[config.mk]
export PLATFORM = ihp-sg13g2
export DESIGN_NAME = hdr_ddr_target_engine
export DESIGN_NICKNAME = d
export VERILOG_FILES = /design/src/rtl/hdr_ddr_pkg.sv /design/src/rtl/hdr_ddr_target_engine_addr_gen.sv /design/src/rtl/hdr_ddr_target_engine.sv
export SDC_FILE = /design/constraint.sdc
export NUM_CORES = 1
export LEC_CHECK = 0
export BUFFER_PORTS_ARGS = -buffer_cell sg13g2_buf_2
export CORE_ASPECT_RATIO = 1.1
export CORE_MARGIN = 20
export CORE_UTILIZATION = 60
export DETAILED_ROUTE_END_ITERATION = 16
export PLACE_DENSITY_LB_ADDON = 0.08
export SYNTH_ARGS = -nofsm -noshare
export SYNTH_HDL_FRONTEND = slang
export SYNTH_SLANG_ARGS = --single-unit
[constraint.sdc]
create_clock -name i_sys_clk -period 3.01 [get_ports i_sys_clk]
set_input_delay 0.903 -clock i_sys_clk [delete_from_list [all_inputs] [get_ports i_sys_clk]]
set_output_delay 0.903 -clock i_sys_clk [all_outputs]
set_load 0.01 [all_outputs]
[src/rtl/hdr_ddr_pkg.sv]
// Shared types for the HDR-DDR target engine: serializer/deserializer mode
// encodings, engine state encoding and error-code values.
package hdr_ddr_pkg;

  typedef enum logic [2:0] {
    TxPreZero  = 3'd0,
    TxPreOne   = 3'd1,
    TxSerByte  = 3'd2,
    TxParValue = 3'd3,
    TxCrcToken = 3'd4,
    TxCrcValue = 3'd5
  } tx_mode_e;

  typedef enum logic [3:0] {
    RxPreamble  = 4'd0,
    RxDeserData = 4'd1,
    RxCheckPar  = 4'd2,
    RxTokenCrc  = 4'd3,
    RxCrcValue  = 4'd4
  } rx_mode_e;

  typedef enum logic [3:0] {
    StIdle,
    StCmdPre,
    StAck,
    StTurn,
    StByte,
    StParity,
    StDataPre,
    StAbort,
    StCrcPre0,
    StCrcPre1,
    StCrcToken,
    StCrcValue
  } state_e;

  localparam logic [1:0] ErrNone    = 2'd0;
  localparam logic [1:0] ErrFraming = 2'd1;
  localparam logic [1:0] ErrParity  = 2'd2;
  localparam logic [1:0] ErrOverrun = 2'd3;

endpackage

[src/rtl/hdr_ddr_target_engine_addr_gen.sv]
// hdr_tgt_addr_gen: offset / byte index / word counters of the target engine.
// Macro HDR_TGT_WRAP_EN: when defined the window offset wraps to 0 (pulsing
// o_addr_wrap); otherwise offset may reach WINDOW_DEPTH, which flags o_overrun.
// Ports:
//   i_sys_clk, i_sys_rst  clock, async active-high reset
//   i_clear               zero all counters (transaction start)
//   i_byte_adv            one byte transferred
//   i_word_adv            one word (parity) completed
//   o_byte_last           byte index is the last byte of the word
//   o_overrun             next byte access would fall outside the window
//   o_addr_wrap           offset wraps on this byte advance
//   o_word_cnt            completed words
//   o_regf_addr           BASE_ADDR + offset
module hdr_tgt_addr_gen #(
  parameter int unsigned BYTES_PER_WORD = 2,
  parameter int unsigned ADDR_W         = 10,
  parameter int unsigned BASE_ADDR      = 200,
  parameter int unsigned WINDOW_DEPTH   = 64
) (
  input  logic              i_sys_clk,
  input  logic              i_sys_rst,
  input  logic              i_clear,
  input  logic              i_byte_adv,
  input  logic              i_word_adv,
  output logic              o_byte_last,
  output logic              o_overrun,
  output logic              o_addr_wrap,
  output logic [7:0]        o_word_cnt,
  output logic [ADDR_W-1:0] o_regf_addr
);

  // One spare code so the non-wrapping build can represent offset == WINDOW_DEPTH.
  localparam int unsigned OffW = $clog2(WINDOW_DEPTH + 1);

  logic [OffW-1:0] offset_q, offset_d;
  logic [1:0]      byte_idx_q, byte_idx_d;
  logic [7:0]      word_cnt_q, word_cnt_d;

  assign o_byte_last = (byte_idx_q == 2'(BYTES_PER_WORD - 1));

`ifdef HDR_TGT_WRAP_EN
  logic at_top;
  assign at_top      = (offset_q == OffW'(WINDOW_DEPTH - 1));
  assign o_addr_wrap = i_byte_adv & at_top;
  assign o_overrun   = 1'b0;
`else
  assign o_addr_wrap = 1'b0;
  assign o_overrun   = (offset_q == OffW'(WINDOW_DEPTH));
`endif

  always_comb begin
    offset_d   = offset_q;
    byte_idx_d = byte_idx_q;
    word_cnt_d = word_cnt_q;
    if (i_clear) begin
      offset_d   = '0;
      byte_idx_d = '0;
      word_cnt_d = '0;
    end else begin
      if (i_byte_adv) begin
        byte_idx_d = o_byte_last ? 2'd0 : byte_idx_q + 2'd1;
`ifdef HDR_TGT_WRAP_EN
        offset_d   = at_top ? '0 : offset_q + OffW'(1);
`else
        offset_d   = offset_q + OffW'(1);
`endif
      end
      if (i_word_adv) begin
        word_cnt_d = word_cnt_q + 8'd1;
      end
    end
  end

  always_ff @(posedge i_sys_clk or posedge i_sys_rst) begin
    if (i_sys_rst) begin
      offset_q   <= '0;
      byte_idx_q <= '0;
      word_cnt_q <= '0;
    end else begin
      offset_q   <= offset_d;
      byte_idx_q <= byte_idx_d;
      word_cnt_q <= word_cnt_d;
    end
  end

  assign o_word_cnt  = word_cnt_q;
  assign o_regf_addr = ADDR_W'(BASE_ADDR) + ADDR_W'(offset_q);

endmodule

[src/rtl/hdr_ddr_target_engine.sv]
// hdr_ddr_target_engine: target-side HDR-DDR normal-transaction sequencer.
// Walks command preamble, ACK, N-byte words with parity, data preamble/abort
// and the CRC tail, steering serializer/deserializer modes, bit/frame
// counters and the register-file port. Macro HDR_TGT_WRAP_EN selects window
// wrap (defined) versus overrun termination (undefined).
// Ports:
//   i_sys_clk, i_sys_rst            clock, async active-high reset
//   i_engine_en                     start request (sampled in idle)
//   i_tx_mode_done/i_rx_mode_done   current tx/rx mode finished
//   i_rx_pre, i_rx_error            received preamble bit, parity/CRC error
//   i_rx_ddrccc_rnw                 1 = read (target transmits)
//   i_frmcnt_last                   frame counter at last word
//   o_tx_en/o_rx_en, o_tx_mode/o_rx_mode   serdes control
//   o_engine_done, o_err_code       end pulse, held error code
//   o_sdahand_pp_od                 push-pull select (always 1)
//   o_frmcnt_*, o_bitcnt_*          counter control
//   o_regf_wr_en/o_regf_rd_en/o_regf_addr  register-file port
//   o_word_cnt, o_addr_wrap         word progress, window wrap pulse
module hdr_ddr_target_engine
  import hdr_ddr_pkg::*;
#(
  parameter int unsigned BYTES_PER_WORD = 2,
  parameter int unsigned ADDR_W         = 10,
  parameter int unsigned BASE_ADDR      = 200,
  parameter int unsigned WINDOW_DEPTH   = 64,
  parameter int unsigned MAX_WORDS      = 16
) (
  input  logic              i_sys_clk,
  input  logic              i_sys_rst,
  input  logic              i_engine_en,
  input  logic              i_tx_mode_done,
  input  logic              i_rx_mode_done,
  input  logic              i_rx_pre,
  input  logic              i_rx_error,
  input  logic              i_rx_ddrccc_rnw,
  input  logic              i_frmcnt_last,
  output logic              o_tx_en,
  output logic              o_rx_en,
  output logic [2:0]        o_tx_mode,
  output logic [3:0]        o_rx_mode,
  output logic              o_engine_done,
  output logic [1:0]        o_err_code,
  output logic              o_sdahand_pp_od,
  output logic              o_frmcnt_en,
  output logic              o_frmcnt_rnw,
  output logic              o_bitcnt_en,
  output logic              o_bitcnt_reset,
  output logic              o_regf_wr_en,
  output logic              o_regf_rd_en,
  output logic [ADDR_W-1:0] o_regf_addr,
  output logic [7:0]        o_word_cnt,
  output logic              o_addr_wrap
);

  state_e      state_q, state_d;
  logic [1:0]  err_q, err_d;
  tx_mode_e    tx_mode;
  rx_mode_e    rx_mode;
  logic        mode_done, rnw;
  logic        start, byte_adv, word_adv;
  logic        byte_last, overrun;
  logic [7:0]  word_cnt_nxt;
  logic [ADDR_W-1:0] win_addr;

  assign mode_done    = i_tx_mode_done | i_rx_mode_done;
  assign rnw          = i_rx_ddrccc_rnw;
  assign word_cnt_nxt = o_word_cnt + 8'd1;

  hdr_tgt_addr_gen #(
    .BYTES_PER_WORD(BYTES_PER_WORD),
    .ADDR_W        (ADDR_W),
    .BASE_ADDR     (BASE_ADDR),
    .WINDOW_DEPTH  (WINDOW_DEPTH)
  ) u_addr_gen (
    .i_sys_clk  (i_sys_clk),
    .i_sys_rst  (i_sys_rst),
    .i_clear    (start),
    .i_byte_adv (byte_adv),
    .i_word_adv (word_adv),
    .o_byte_last(byte_last),
    .o_overrun  (overrun),
    .o_addr_wrap(o_addr_wrap),
    .o_word_cnt (o_word_cnt),
    .o_regf_addr(win_addr)
  );

  always_comb begin
    state_d        = state_q;
    err_d          = err_q;
    o_engine_done  = 1'b0;
    start          = 1'b0;
    byte_adv       = 1'b0;
    word_adv       = 1'b0;
    o_tx_en        = 1'b0;
    o_rx_en        = 1'b0;
    tx_mode        = TxPreZero;
    rx_mode        = RxPreamble;
    o_bitcnt_en    = 1'b0;
    o_bitcnt_reset = 1'b0;
    o_frmcnt_en    = 1'b0;
    o_regf_wr_en   = 1'b0;
    o_regf_rd_en   = 1'b0;
    // Counters run in every active state except the turnaround and CRC_PRE0.
    if (state_q != StIdle && state_q != StTurn && state_q != StCrcPre0) begin
      o_bitcnt_en = 1'b1;
      o_frmcnt_en = 1'b1;
    end
    case (state_q)
      StIdle: begin
        o_bitcnt_reset = 1'b1;
        o_rx_en        = i_engine_en;
        if (i_engine_en) begin
          start   = 1'b1;
          err_d   = ErrNone;
          state_d = StCmdPre;
        end
      end
      StCmdPre: begin
        o_rx_en = 1'b1;
        if (mode_done) begin
          if (!i_rx_pre) begin
            state_d       = StIdle;
            o_engine_done = 1'b1;
            err_d         = ErrFraming;
          end else begin
            o_tx_en = 1'b1;  // drive ACK from the very cycle the preamble lands
            state_d = StAck;
          end
        end
      end
      StAck: begin
        o_tx_en = 1'b1;
        if (mode_done) state_d = rnw ? StByte : StTurn;
      end
      StTurn: state_d = StByte;
      StByte: begin
        if (rnw) begin
          o_tx_en = 1'b1;
          tx_mode = TxSerByte;
        end else begin
          o_rx_en = 1'b1;
          rx_mode = RxDeserData;
        end
        if (overrun) begin
          // Access would leave the window: end without touching the regfile.
          state_d       = StIdle;
          o_engine_done = 1'b1;
          err_d         = ErrOverrun;
        end else begin
          o_regf_rd_en = rnw;
          o_regf_wr_en = !rnw;
          if (mode_done) begin
            byte_adv = 1'b1;
            if (byte_last) state_d = StParity;
          end
        end
      end
      StParity: begin
        if (rnw) begin
          o_tx_en = 1'b1;
          tx_mode = TxParValue;
        end else begin
          o_rx_en = 1'b1;
          rx_mode = RxCheckPar;
        end
        if (mode_done) begin
          word_adv = 1'b1;
          if (!rnw && i_rx_error) begin
            state_d       = StIdle;
            o_engine_done = 1'b1;
            err_d         = ErrParity;
          end else if (rnw && (i_frmcnt_last || word_cnt_nxt == 8'(MAX_WORDS))) begin
            state_d = StCrcPre0;
          end else begin
            state_d = StDataPre;
          end
        end
      end
      StDataPre: begin
        if (rnw) begin
          o_tx_en = 1'b1;
          tx_mode = TxPreOne;
        end else begin
          o_rx_en = 1'b1;
        end
        if (mode_done) begin
          if (rnw) begin
            state_d = StAbort;
          end else if (!i_rx_pre) begin
            state_d = StCrcPre1;
          end else if (o_word_cnt == 8'(MAX_WORDS)) begin
            state_d       = StIdle;
            o_engine_done = 1'b1;
            err_d         = ErrOverrun;
          end else begin
            state_d = StByte;
          end
        end
      end
      StAbort: begin
        o_rx_en = 1'b1;
        if (mode_done) begin
          if (!i_rx_pre) begin
            state_d       = StIdle;
            o_engine_done = 1'b1;
            err_d         = ErrNone;
          end else begin
            state_d = StByte;
          end
        end
      end
      StCrcPre0: begin
        o_tx_en        = 1'b1;
        o_bitcnt_reset = 1'b1;
        if (mode_done) state_d = StCrcPre1;
      end
      StCrcPre1: begin
        if (rnw) begin
          o_tx_en = 1'b1;
          tx_mode = TxPreOne;
        end else begin
          o_rx_en = 1'b1;
        end
        if (mode_done) begin
          if (!rnw && !i_rx_pre) begin
            state_d       = StIdle;
            o_engine_done = 1'b1;
            err_d         = ErrFraming;
          end else begin
            state_d = StCrcToken;
          end
        end
      end
      StCrcToken: begin
        if (rnw) begin
          o_tx_en = 1'b1;
          tx_mode = TxCrcToken;
        end else begin
          o_rx_en = 1'b1;
          rx_mode = RxTokenCrc;
        end
        if (mode_done) begin
          if (!rnw && i_rx_error) begin
            state_d       = StIdle;
            o_engine_done = 1'b1;
            err_d         = ErrParity;
          end else begin
            state_d = StCrcValue;
          end
        end
      end
      StCrcValue: begin
        if (rnw) begin
          o_tx_en = 1'b1;
          tx_mode = TxCrcValue;
        end else begin
          o_rx_en = 1'b1;
          rx_mode = RxCrcValue;
        end
        if (mode_done) begin
          state_d       = StIdle;
          o_engine_done = 1'b1;
          if (!rnw && i_rx_error) err_d = ErrParity;
        end
      end
      default: state_d = StIdle;
    endcase
  end

  always_ff @(posedge i_sys_clk or posedge i_sys_rst) begin
    if (i_sys_rst) begin
      state_q <= StIdle;
      err_q   <= ErrNone;
    end else begin
      state_q <= state_d;
      err_q   <= err_d;
    end
  end

  assign o_tx_mode       = tx_mode;
  assign o_rx_mode       = rx_mode;
  assign o_err_code      = err_q;
  assign o_sdahand_pp_od = 1'b1;
  assign o_frmcnt_rnw    = rnw;
  assign o_regf_addr     = (state_q == StIdle) ? ADDR_W'(BASE_ADDR) : win_addr;

endmodule

# ---- Word level (Yosys, flattened, before mapping)
# Index checks and enable logic that the tools add are counted.
dict set report word_totals {
  ff_bits 23
  output_inout_bits 38
  wordCells 158
}
dict set report op_classes {
  addsub 4
  n_eq_ne 38
  mux 88
  bitwise_logic 1
  reduce_logical 22
}
# op count
set op_table {}
lappend op_table {{$mux W4} 19}
lappend op_table {{$pmux W4 S12} 1}
lappend op_table {{$mux W2} 22}
lappend op_table {{$ne A2 B2 Y1 const B} 17}
lappend op_table {{$mux W1} 29}
lappend op_table {{$mux W3} 6}
lappend op_table {{$eq A4 B3 Y1 const B} 4}
lappend op_table {{$eq A4 B4 Y1 const B} 4}
lappend op_table {{$eq A8 B5 Y1 const B} 2}
lappend op_table {{$mux W8} 2}
lappend op_table {{$pmux W3 S5} 1}
lappend op_table {{$reduce_and A15 Y1} 1}
lappend op_table {{$mux W7} 2}
lappend op_table {{$pmux W2 S7} 1}
lappend op_table {{$pmux W3 S4} 1}
lappend op_table {{$reduce_and A12 Y1} 1}
lappend op_table {{$mux W10} 1}
lappend op_table {{$reduce_or A2 Y1} 5}
lappend op_table {{$add A8 B7 Y9 const A} 1}
lappend op_table {{$add A8 B1 Y8 const B} 1}
lappend op_table {{$eq A4 B2 Y1 const B} 2}
lappend op_table {{$add A7 B1 Y7 const B} 1}
lappend op_table {{$eq A7 B7 Y1 const B} 1}
lappend op_table {{$reduce_bool A7 Y1} 1}
lappend op_table {{19 further kinds} 27}

# ---- Longest topological paths before layout
# Gate-level depths: netlist of run 1.
dict set report logic_depth {
  word_depth 8
  depth_mapped 8
  mapped_depth_nobuf 6
}

# ---- Modules after synthesis
# From an unflattened synthesis of run 1, not the netlist that was laid out.
dict set report unflattened {
  hier_cells 252
  hier_area_um2 3329.2
}
# module n_inst cells_each area_each_um2 seq_area_each_um2
set by_module_without_submodules {}
lappend by_module_without_submodules {hdr_ddr_target_engine 1 160 1765.1 293.9}
lappend by_module_without_submodules {hdr_tgt_addr_gen 1 92 1564.0 832.8}

# ---- Worst setup path before layout of run 1
# No wires, ideal clock.
dict set report synth_path {
  path_kind {input -> output}
  startpoint {in i_rx_ddrccc_rnw}
  endpoint {out o_engine_done}
  arrival_ns 1.444
  required_ns 2.107
  path_slack_ns 0.663
  path_stages 6
  n_path_buf 1
  path_cell_list {buf_1 -> nand2_1 -> a22oi_1 -> nor2_1 -> o21ai_1 -> o21ai_1}
}
dict set report synth_between {
  elab_chain_len 5
  elab_cells_between_ends 10
  classes_between {mux (7); reduce/logical (3)}
}
# item line
set synth_lines {}
lappend synth_lines {{start, declared} hdr_ddr_target_engine.sv:35} ;# input logic i_rx_ddrccc_rnw,
lappend synth_lines {{$logic_not A1 Y1} {hdr_ddr_target_engine.sv:168, hdr_ddr_target_engine.sv:225, hdr_ddr_target_engine.sv:243}}
lappend synth_lines {{$logic_and A1 B1 Y1, on equally long branches} {hdr_ddr_target_engine.sv:225, hdr_ddr_target_engine.sv:168, hdr_ddr_target_engine.sv:243}}
lappend synth_lines {{$mux W1, on equally long branches} {hdr_ddr_target_engine.sv:225, hdr_ddr_target_engine.sv:168, hdr_ddr_target_engine.sv:243}}
lappend synth_lines {{$mux W1, on equally long branches} {hdr_ddr_target_engine.sv:224, hdr_ddr_target_engine.sv:242}}
lappend synth_lines {{$pmux W1 S6 *} hdr_ddr_target_engine.sv:108} ;# case (state_q)
lappend synth_lines {{end, declared} hdr_ddr_target_engine.sv:41} ;# output logic o_engine_done,
# Mark *: on every way between the ends. The rest lies on a longest branch, timed or not.

# ---- Final worst setup path of run 1
dict set report layout_path {
  startpoint {in i_tx_mode_done}
  endpoint {out o_tx_en}
}
dict set report layout_between {
  elab_chain_len 3
}
# item line
set layout_lines {}
lappend layout_lines {{start, declared} hdr_ddr_target_engine.sv:31} ;# input logic i_tx_mode_done,
lappend layout_lines {{$or A1 B1 Y1} hdr_ddr_target_engine.sv:65} ;# assign mode_done = i_tx_mode_done | i_rx_mode_done;
lappend layout_lines {{$mux W1} hdr_ddr_target_engine.sv:120} ;# if (mode_done) begin
lappend layout_lines {{$pmux W1 S3} hdr_ddr_target_engine.sv:108}
lappend layout_lines {{end, declared} hdr_ddr_target_engine.sv:37} ;# output logic o_tx_en,
# No other way between the ends.

==> flow_summary_export.csv, run 1 <==
group,metric,value,unit
yosys,post_synthesis_share_of_cell_area_spent_on_and_or_nand_and_nor_gates,31.8,%
yosys,synth_seq_area_share,32.5,%
clock_network,tritoncts_clock_tree,"done",
clock_network,clock_latency,0.19,ns
worst_setup_path,cp_common_cell,"sg13g2_buf_2",
timing,hold_violations,0,
worst_setup_path,timing.critical_path.slowest_cell_delay,0.17,ns
yosys,synth_compound_area_share,14.5,%
timing,time_the_worst_path_needs_with_i_o_delays_and_setup,2.49,ns
die,dieHeight,120,µm
worst_setup_path,timing.critical_path.cells,"buf_2, or2_1, nand4_1, a21oi_1, nor2_1, o21ai_1, buf_2",
final_layout,final-instance-count-excl-fill,308,
clock_network,hold_buffers,0,
final_layout,post-route-util,70.4,%
die,floorplan.initialDensity,63.8,%
global_route,antenna_found_initial,0,
yosys,syn-mean-instance-area,13.4,µm²
global_route,grt_start_max_net_pins,9,
final_layout,fill_cells,280,
timing,finalClockSkew,0.00340,ns
clock_network,cts.reportedPaths.clkPinSlew,0.05,ns
power,power.combinational.fraction,49.8,%
timing,totalNegativeSetupSlack,0,ns
worst_setup_path,critical_path_required,2.11,ns
yosys,ys_types,35,
global_route,total_gr_overflow,0,
timing,worst_hold_slack,0.275,ns
global_route,vias_in_the_first_global_route,1924,
worst_setup_path,worst_path_dominant_cell_family,"simple AND/OR/NAND/NOR gates",
worst_setup_path,critPathCaptureType,"primary output",
yosys,total_standard_cell_area_after_synthesis,3470,µm²
worst_setup_path,worst_setup_path_type,"input pin to primary output",
placement,dp_hpwl,5870,µm
timing,max-slew-margin-rel,84.1,%
die,ios,47,
yosys,post_synth_inst_count,259,
detailed_routing,dr_wl_metal3,2950,µm
run,cap_violations,0,
timing,timing.final.max_slew_violations,0,
power,switching_share,36.3,%
timing,setup_viol,0,
run_status,outcome,"finished, final reports clean",
detailed_routing,wl_metal2,4050,µm
die,core_region_area,5440,µm²
timing,worst_slew_pin_slew,0.399,ns
worst_setup_path,start_kind,"input pin",
final_layout,final-seq-area,1130,µm²
placement,gp_congestion,0.504,
worst_hold_path,hold_path.class,"flop to flop",
final_layout,antenna_cells,0,
worst_setup_path,timing.critical_path.arrival,1.59,ns
timing,setup_repair_after_global_routing_missed_its_margin,"false",
detailed_routing,routedWlPerCell,23.5,µm
power,internal_power,0.882,mW
die,die_w,113,µm
yosys,synth_xor_xnor_area_share,7.11,%
die,tapCellCount,0,
final_layout,finish.net_count,318,
detailed_routing,drt.antenna.violating_nets,0,
worst_setup_path,timing.critical_path.fanout_max,6,
clock_network,clock_path_buffers,2,
timing,drv_fanout,0,
clock_network,clkSinkCount,23,
timing,highest_clock_rate,401,MHz
power,power_frac_clock,9.1,%
clock_network,cts-root-buf,"sg13g2_buf_4",
final_layout,share_of_final_layout_standard_cells_stronger_than_drive_strength_1,17.5,%
global_route,groute.usage.overall,7.56,%
final_layout,multi_input_comb_area,2000,µm²
yosys,yosys.area.top_type,"sg13g2_dfrbpq_1",
placement,placement.io_buffers,42,
detailed_routing,detail_route.drc_violations,0,
detailed_routing,drt_pre_antenna_iters,4,
clock_network,cts-buffers-inserted,5,
placement,dp.cells,302,
yosys,yosysWarnings,1,
power,ir_drop,0.00375,V
detailed_routing,finalWirelength,7230,µm
clock_network,cts.repair.resized,0,
clock_network,post_cts.repair.setup_buffers,0,
detailed_routing,vias_per_cell,6.22,
worst_setup_path,cp_slowest_cell,"sg13g2_or2_1",
worst_setup_path,critical_path_buf_inv_count,2,
yosys,synth.area.top_cells,"sg13g2_dfrbpq_1, sg13g2_nor2_1, sg13g2_o21ai_1",
clock_network,htree_levels,2,
detailed_routing,highest_layer,"Metal4",
yosys,muxShareOfSynthArea,4.23,%
power,cellPowerDensity,362,nW/µm²
yosys,yosysTopAreaCellShare,32.5,%
power,power.share.sequential,41.1,%
yosys,yosys_register_bits,23,
detailed_routing,detailed_route_iter0_violations,110,
detailed_routing,dr_total_vias,1917,
power,power_leakage,118,nW
detailed_routing,routed-wl-metal4,226,µm
yosys,dominant_combinational_cell_family_by_area_after_synthesis,"simple AND/OR/NAND/NOR gates",
power,p_switching,0.503,mW
die,die_area,13500,µm²
timing,min_period_over_period,82.8,%
final_layout,areaGrowthSynthToFinish,10.4,%
global_route,grt_pass1_wl,11700,µm
die,placementRows,20,
-- sequential cells by signal, indices dropped and copies added (netlist names) --
register               count
u_addr_gen.offset_q        7
state_q                    4
o_err_code                 2
u_addr_gen.o_word_cnt      8
u_addr_gen.byte_idx_q      2
-- cells by family after synthesis --
group                     count (synthesis)
buffers and inverters                    34
AOI/OAI and AO/OA                        51
DFF                                      23
xor gates and xnor gates                 17
other                                     2
muxes                                     8
and+or+nand+nor                         124
-- worst register-to-register path, stage delays in order, from the launching register on --
cell and delay, ns:
sg13g2_dfrbpq_1 0.22, sg13g2_buf_1 0.18, sg13g2_buf_1 0.18, sg13g2_buf_1 0.17, sg13g2_nand2b_1 0.10, sg13g2_a21oi_1 0.12
sg13g2_a22oi_1 0.08, sg13g2_o21ai_1 0.10, sg13g2_nand4_1 0.22, sg13g2_mux2_1 0.19
-- final cells by class --
| type | count | share of cell area, % |
|---|---|---|
| clock buffers | 5 | 1.89 |
| flip-flops and latches | 23 | 29.4 |
| inverters | 14 | 1.99 |
| multi-input cells | 200 | 52.3 |
| tie cells | 4 | 0.758 |
| clock inverters | 1 | 0.142 |
| repair buffers | 61 | 13.5 |
-- cell usage in the layout, fill, tap and decap left out, drive strengths merged --
cell / count
nand2b: 7
a221oi: 2
tielo: 3
nor2: 32
a22oi: 10
inv: 15
mux2: 8
nand2: 22
nor2b: 10
dfrbpq: 23
xor2: 8
buf: 66
nand4: 7
nand3b: 3
nor3: 9
or3: 1
o21ai: 24
a21o: 3
tiehi: 1
and3: 5
nand3: 11
and2: 9
xnor2: 9
or2: 4
nor4: 4
a21oi: 12
-- power groups by stage --
stage | clock [mW] | combinational, mW | sequential, mW
2_1_floorplan | 0 | 0.548 | 0.566
3_3_place_gp | 0 | 0.677 | 0.573
3_5_place_dp | 0 | 0.683 | 0.575
4_1_cts | 0.127 | 0.688 | 0.569
5_1_grt | 0.139 | 0.758 | 0.576
6_report | 0.126 | 0.689 | 0.570
-- path summary, 6_finish.rpt --
kind	from	to	slack, ns	cells after the start
worst min register to register	u_addr_gen.byte_idx_q[1]$_DFFE_PP0P_	u_addr_gen.byte_idx_q[1]$_DFFE_PP0P_	0.27	2
min in group asynchronous	i_sys_rst	u_addr_gen.o_word_cnt[6]$_DFFE_PP0P_	1.16	3
worst max register to register	state_q[0]$_DFFE_PP0P_	o_err_code[1]$_DFFE_PP0P_	1.32	9
max in group asynchronous	i_sys_rst	o_err_code[1]$_DFFE_PP0P_	1.56	4
worst max-delay path	i_tx_mode_done	o_tx_en	0.52	7
worst min-delay path	u_addr_gen.byte_idx_q[1]$_DFFE_PP0P_	u_addr_gen.byte_idx_q[1]$_DFFE_PP0P_	0.27	2
-- stage by stage --
stage	setup slack, ns	instance area, µm²	total power [mW]
floorplan	0.663	3490	1.11
global placement	0.544	3750	1.25
detailed placement	0.543	3750	1.26
CTS	0.534	3830	1.38
global route	0.489	3830	1.47
finish	0.518	3830	1.38
-- per-layer routing --
metal	vias up	global-route usage, %
Metal5	-	0
Metal4	0	0
Metal3	56	10.8
Metal2	869	20.8
Metal1	992	-
-- cells in the mapped netlist --
master / number
sg13g2_a221oi_1: 2
sg13g2_nor3_1: 9
sg13g2_nand3b_1: 3
sg13g2_nor4_2: 1
sg13g2_nand3_1: 11
sg13g2_nor4_1: 3
sg13g2_and2_1: 9
sg13g2_mux2_2: 1
sg13g2_nor2b_2: 1
sg13g2_nor2_1: 30
sg13g2_xnor2_1: 9
sg13g2_nor2b_1: 9
sg13g2_and3_2: 1
sg13g2_mux2_1: 7
sg13g2_xor2_1: 8
sg13g2_or3_1: 1
sg13g2_nand4_1: 7
sg13g2_o21ai_1: 24
sg13g2_buf_2: 1
sg13g2_a21oi_1: 12
sg13g2_nor2_2: 2
sg13g2_tielo: 1
sg13g2_nand2_1: 21
sg13g2_nand2b_1: 7
sg13g2_buf_4: 1
sg13g2_a21o_1: 3
sg13g2_nand2_2: 1
sg13g2_or2_1: 4
sg13g2_tiehi: 1
sg13g2_a22oi_1: 10
sg13g2_inv_1: 14
sg13g2_buf_8: 6
sg13g2_buf_1: 12
sg13g2_dfrbpq_1: 23
sg13g2_and3_1: 4
(Power assumes the default switching activity.)
==> run 2, diff against run 1 <==
CORE_UTILIZATION = 56   (was 60)
clock period = 2.6 ns   (was 3.01 ns; I/O delays follow)
==> flow_summary_export.csv, run 2 (synthesis gave the netlist of run 1 again) <==
group,metric,value,unit
die,tapCellCount,0,
final_layout,fill_cells,330,
worst_setup_path,timing.critical_path.fanout_max,7,
worst_hold_path,hold_path.class,"flop to flop",
clock_network,cts-root-buf,"sg13g2_buf_4",
timing,time_the_worst_path_needs_with_i_o_delays_and_setup,2.23,ns
timing,worst_slew_pin_slew,0.369,ns
final_layout,layout_commonest_cell,"sg13g2_buf_2",
run,cap_violations,0,
worst_setup_path,critical_path_required,1.82,ns
clock_network,tritoncts_clock_tree,"done",
detailed_routing,drt_pre_antenna_iters,4,
worst_setup_path,worst_setup_path_type,"input pin to primary output",
global_route,grt_start_max_net_pins,9,
timing,setup_viol,0,
final_layout,post-route-util,64.6,%
timing,timing.final.max_slew_violations,0,
placement,dp_hpwl,5870,µm
timing,totalNegativeSetupSlack,0,ns
die,die_area,14100,µm²
placement,gp_congestion,0.507,
die,dieHeight,123,µm
clock_network,clock_path_buffers,2,
global_route,grt_pass1_wl,11300,µm
die,core_region_area,5940,µm²
final_layout,antenna_cells,0,
detailed_routing,drt.antenna.violating_nets,0,
clock_network,post_cts.repair.setup_buffers,0,
final_layout,commonest_cells_after_routing_fill_and_taps_aside,"sg13g2_buf_2, sg13g2_nor2_1, sg13g2_o21ai_1",
global_route,antenna_found_initial,0,
worst_setup_path,timing.critical_path.arrival,1.45,ns
worst_setup_path,critPathCaptureType,"primary output",
timing,highest_clock_rate,449,MHz
clock_network,htree_levels,2,
detailed_routing,routedWlPerCell,23.5,µm
clock_network,clkSinkCount,23,
timing,drv_fanout,0,
timing,hold_violations,0,
detailed_routing,finalWirelength,7260,µm
die,floorplan.initialDensity,58.4,%
detailed_routing,detailed_route_iter0_violations,113,
clock_network,cts.reportedPaths.clkPinSlew,0.04,ns
final_layout,areaGrowthSynthToFinish,10.6,%
final_layout,share_of_final_layout_standard_cells_stronger_than_drive_strength_1,17.5,%
global_route,vias_in_the_first_global_route,1846,
power,power_leakage,146,nW
detailed_routing,vias_per_cell,6.18,
clock_network,hold_buffers,0,
final_layout,number_of_flip_flops_under_the_largest_register_name,8,
final_layout,finish.net_count,319,
timing,max-slew-margin-rel,85.3,%
power,ir_drop,0.00423,V
timing,finalClockSkew,0.00302,ns
detailed_routing,detail_route.drc_violations,0,
timing,setup_repair_after_global_routing_missed_its_margin,"false",
clock_network,cts.repair.resized,0,
power,cellPowerDensity,416,nW/µm²
timing,min_period_over_period,85.7,%
die,ios,47,
detailed_routing,dr_total_vias,1909,
clock_network,clock_latency,0.19,ns
run_status,outcome,"finished, final reports clean",
placement,placement.io_buffers,42,
die,placementRows,21,
global_route,total_gr_overflow,0,
clock_network,cts-buffers-inserted,5,
worst_setup_path,start_kind,"input pin",
global_route,groute.usage.overall,7.13,%
die,die_w,115,µm
timing,worst_hold_slack,0.274,ns
power,design_power_total,1.60,mW
-- run 2: final timing paths --
check / start / endpoint / slack, ns / cells after the start
setup reg to reg: state_q[2]$_DFFE_PP0P_ / u_addr_gen.offset_q[3]$_DFFE_PP0P_ / 0.90 / 7
min in group asynchronous: i_sys_rst / state_q[1]$_DFFE_PP0P_ / 0.85 / 2
hold reg to reg: u_addr_gen.byte_idx_q[1]$_DFFE_PP0P_ / u_addr_gen.byte_idx_q[1]$_DFFE_PP0P_ / 0.27 / 2
setup / recovery: i_rx_pre / o_engine_done / 0.37 / 7
max in group asynchronous: i_sys_rst / u_addr_gen.byte_idx_q[0]$_DFFE_PP0P_ / 1.22 / 4
hold / removal: u_addr_gen.byte_idx_q[1]$_DFFE_PP0P_ / u_addr_gen.byte_idx_q[1]$_DFFE_PP0P_ / 0.27 / 2
-- run 2: worst max-delay path, stage by stage --
cell and delay (ns):
sg13g2_buf_2 0.08, sg13g2_buf_1 0.14, sg13g2_nand3_1 0.10, sg13g2_a21oi_1 0.08, sg13g2_o21ai_1 0.09, sg13g2_o21ai_1 0.06
sg13g2_buf_2 0.12
-- run 2: final cells by class --
type                       instances  area [µm²]  area share, %
multi-input combinational        200        2000           52.2
sequential                        23        1130           29.4
timing repair buffer              62         526           13.7
inverter                          14        76.2           1.99
clock buffer                       5        72.6           1.89
tie                                4        29.0          0.757
clock inverter                     1        5.44          0.142
-- run 2: stage by stage --
| step | setup slack, ns | instances | cell area [µm²] |
|---|---|---|---|
| 6_report | 0.371 | 309 | 3840 |
| 3_5_place_dp | 0.378 | 303 | 3760 |
| 3_3_place_gp | 0.388 | 303 | 3760 |
| 2_1_floorplan | 0.499 | 261 | 3490 |
| 4_1_cts | 0.373 | 309 | 3840 |
| 5_1_grt | 0.278 | 309 | 3840 |
-- run 2: where the power goes --
part / switching, mW / internal [mW]
clock: 0.0726 / 0.0720
combinational: 0.441 / 0.352
sequential: 0.0607 / 0.598
total: 0.574 / 1.02
-- run 2: routing by layer --
layer | wire, µm | up-vias | global-route usage, %
Metal5 | 0 | - | 0
Metal4 | 340 | 0 | 0.259
Metal3 | 3040 | 55 | 10.2
Metal2 | 3880 | 867 | 18.8
Metal1 | - | 987 | -
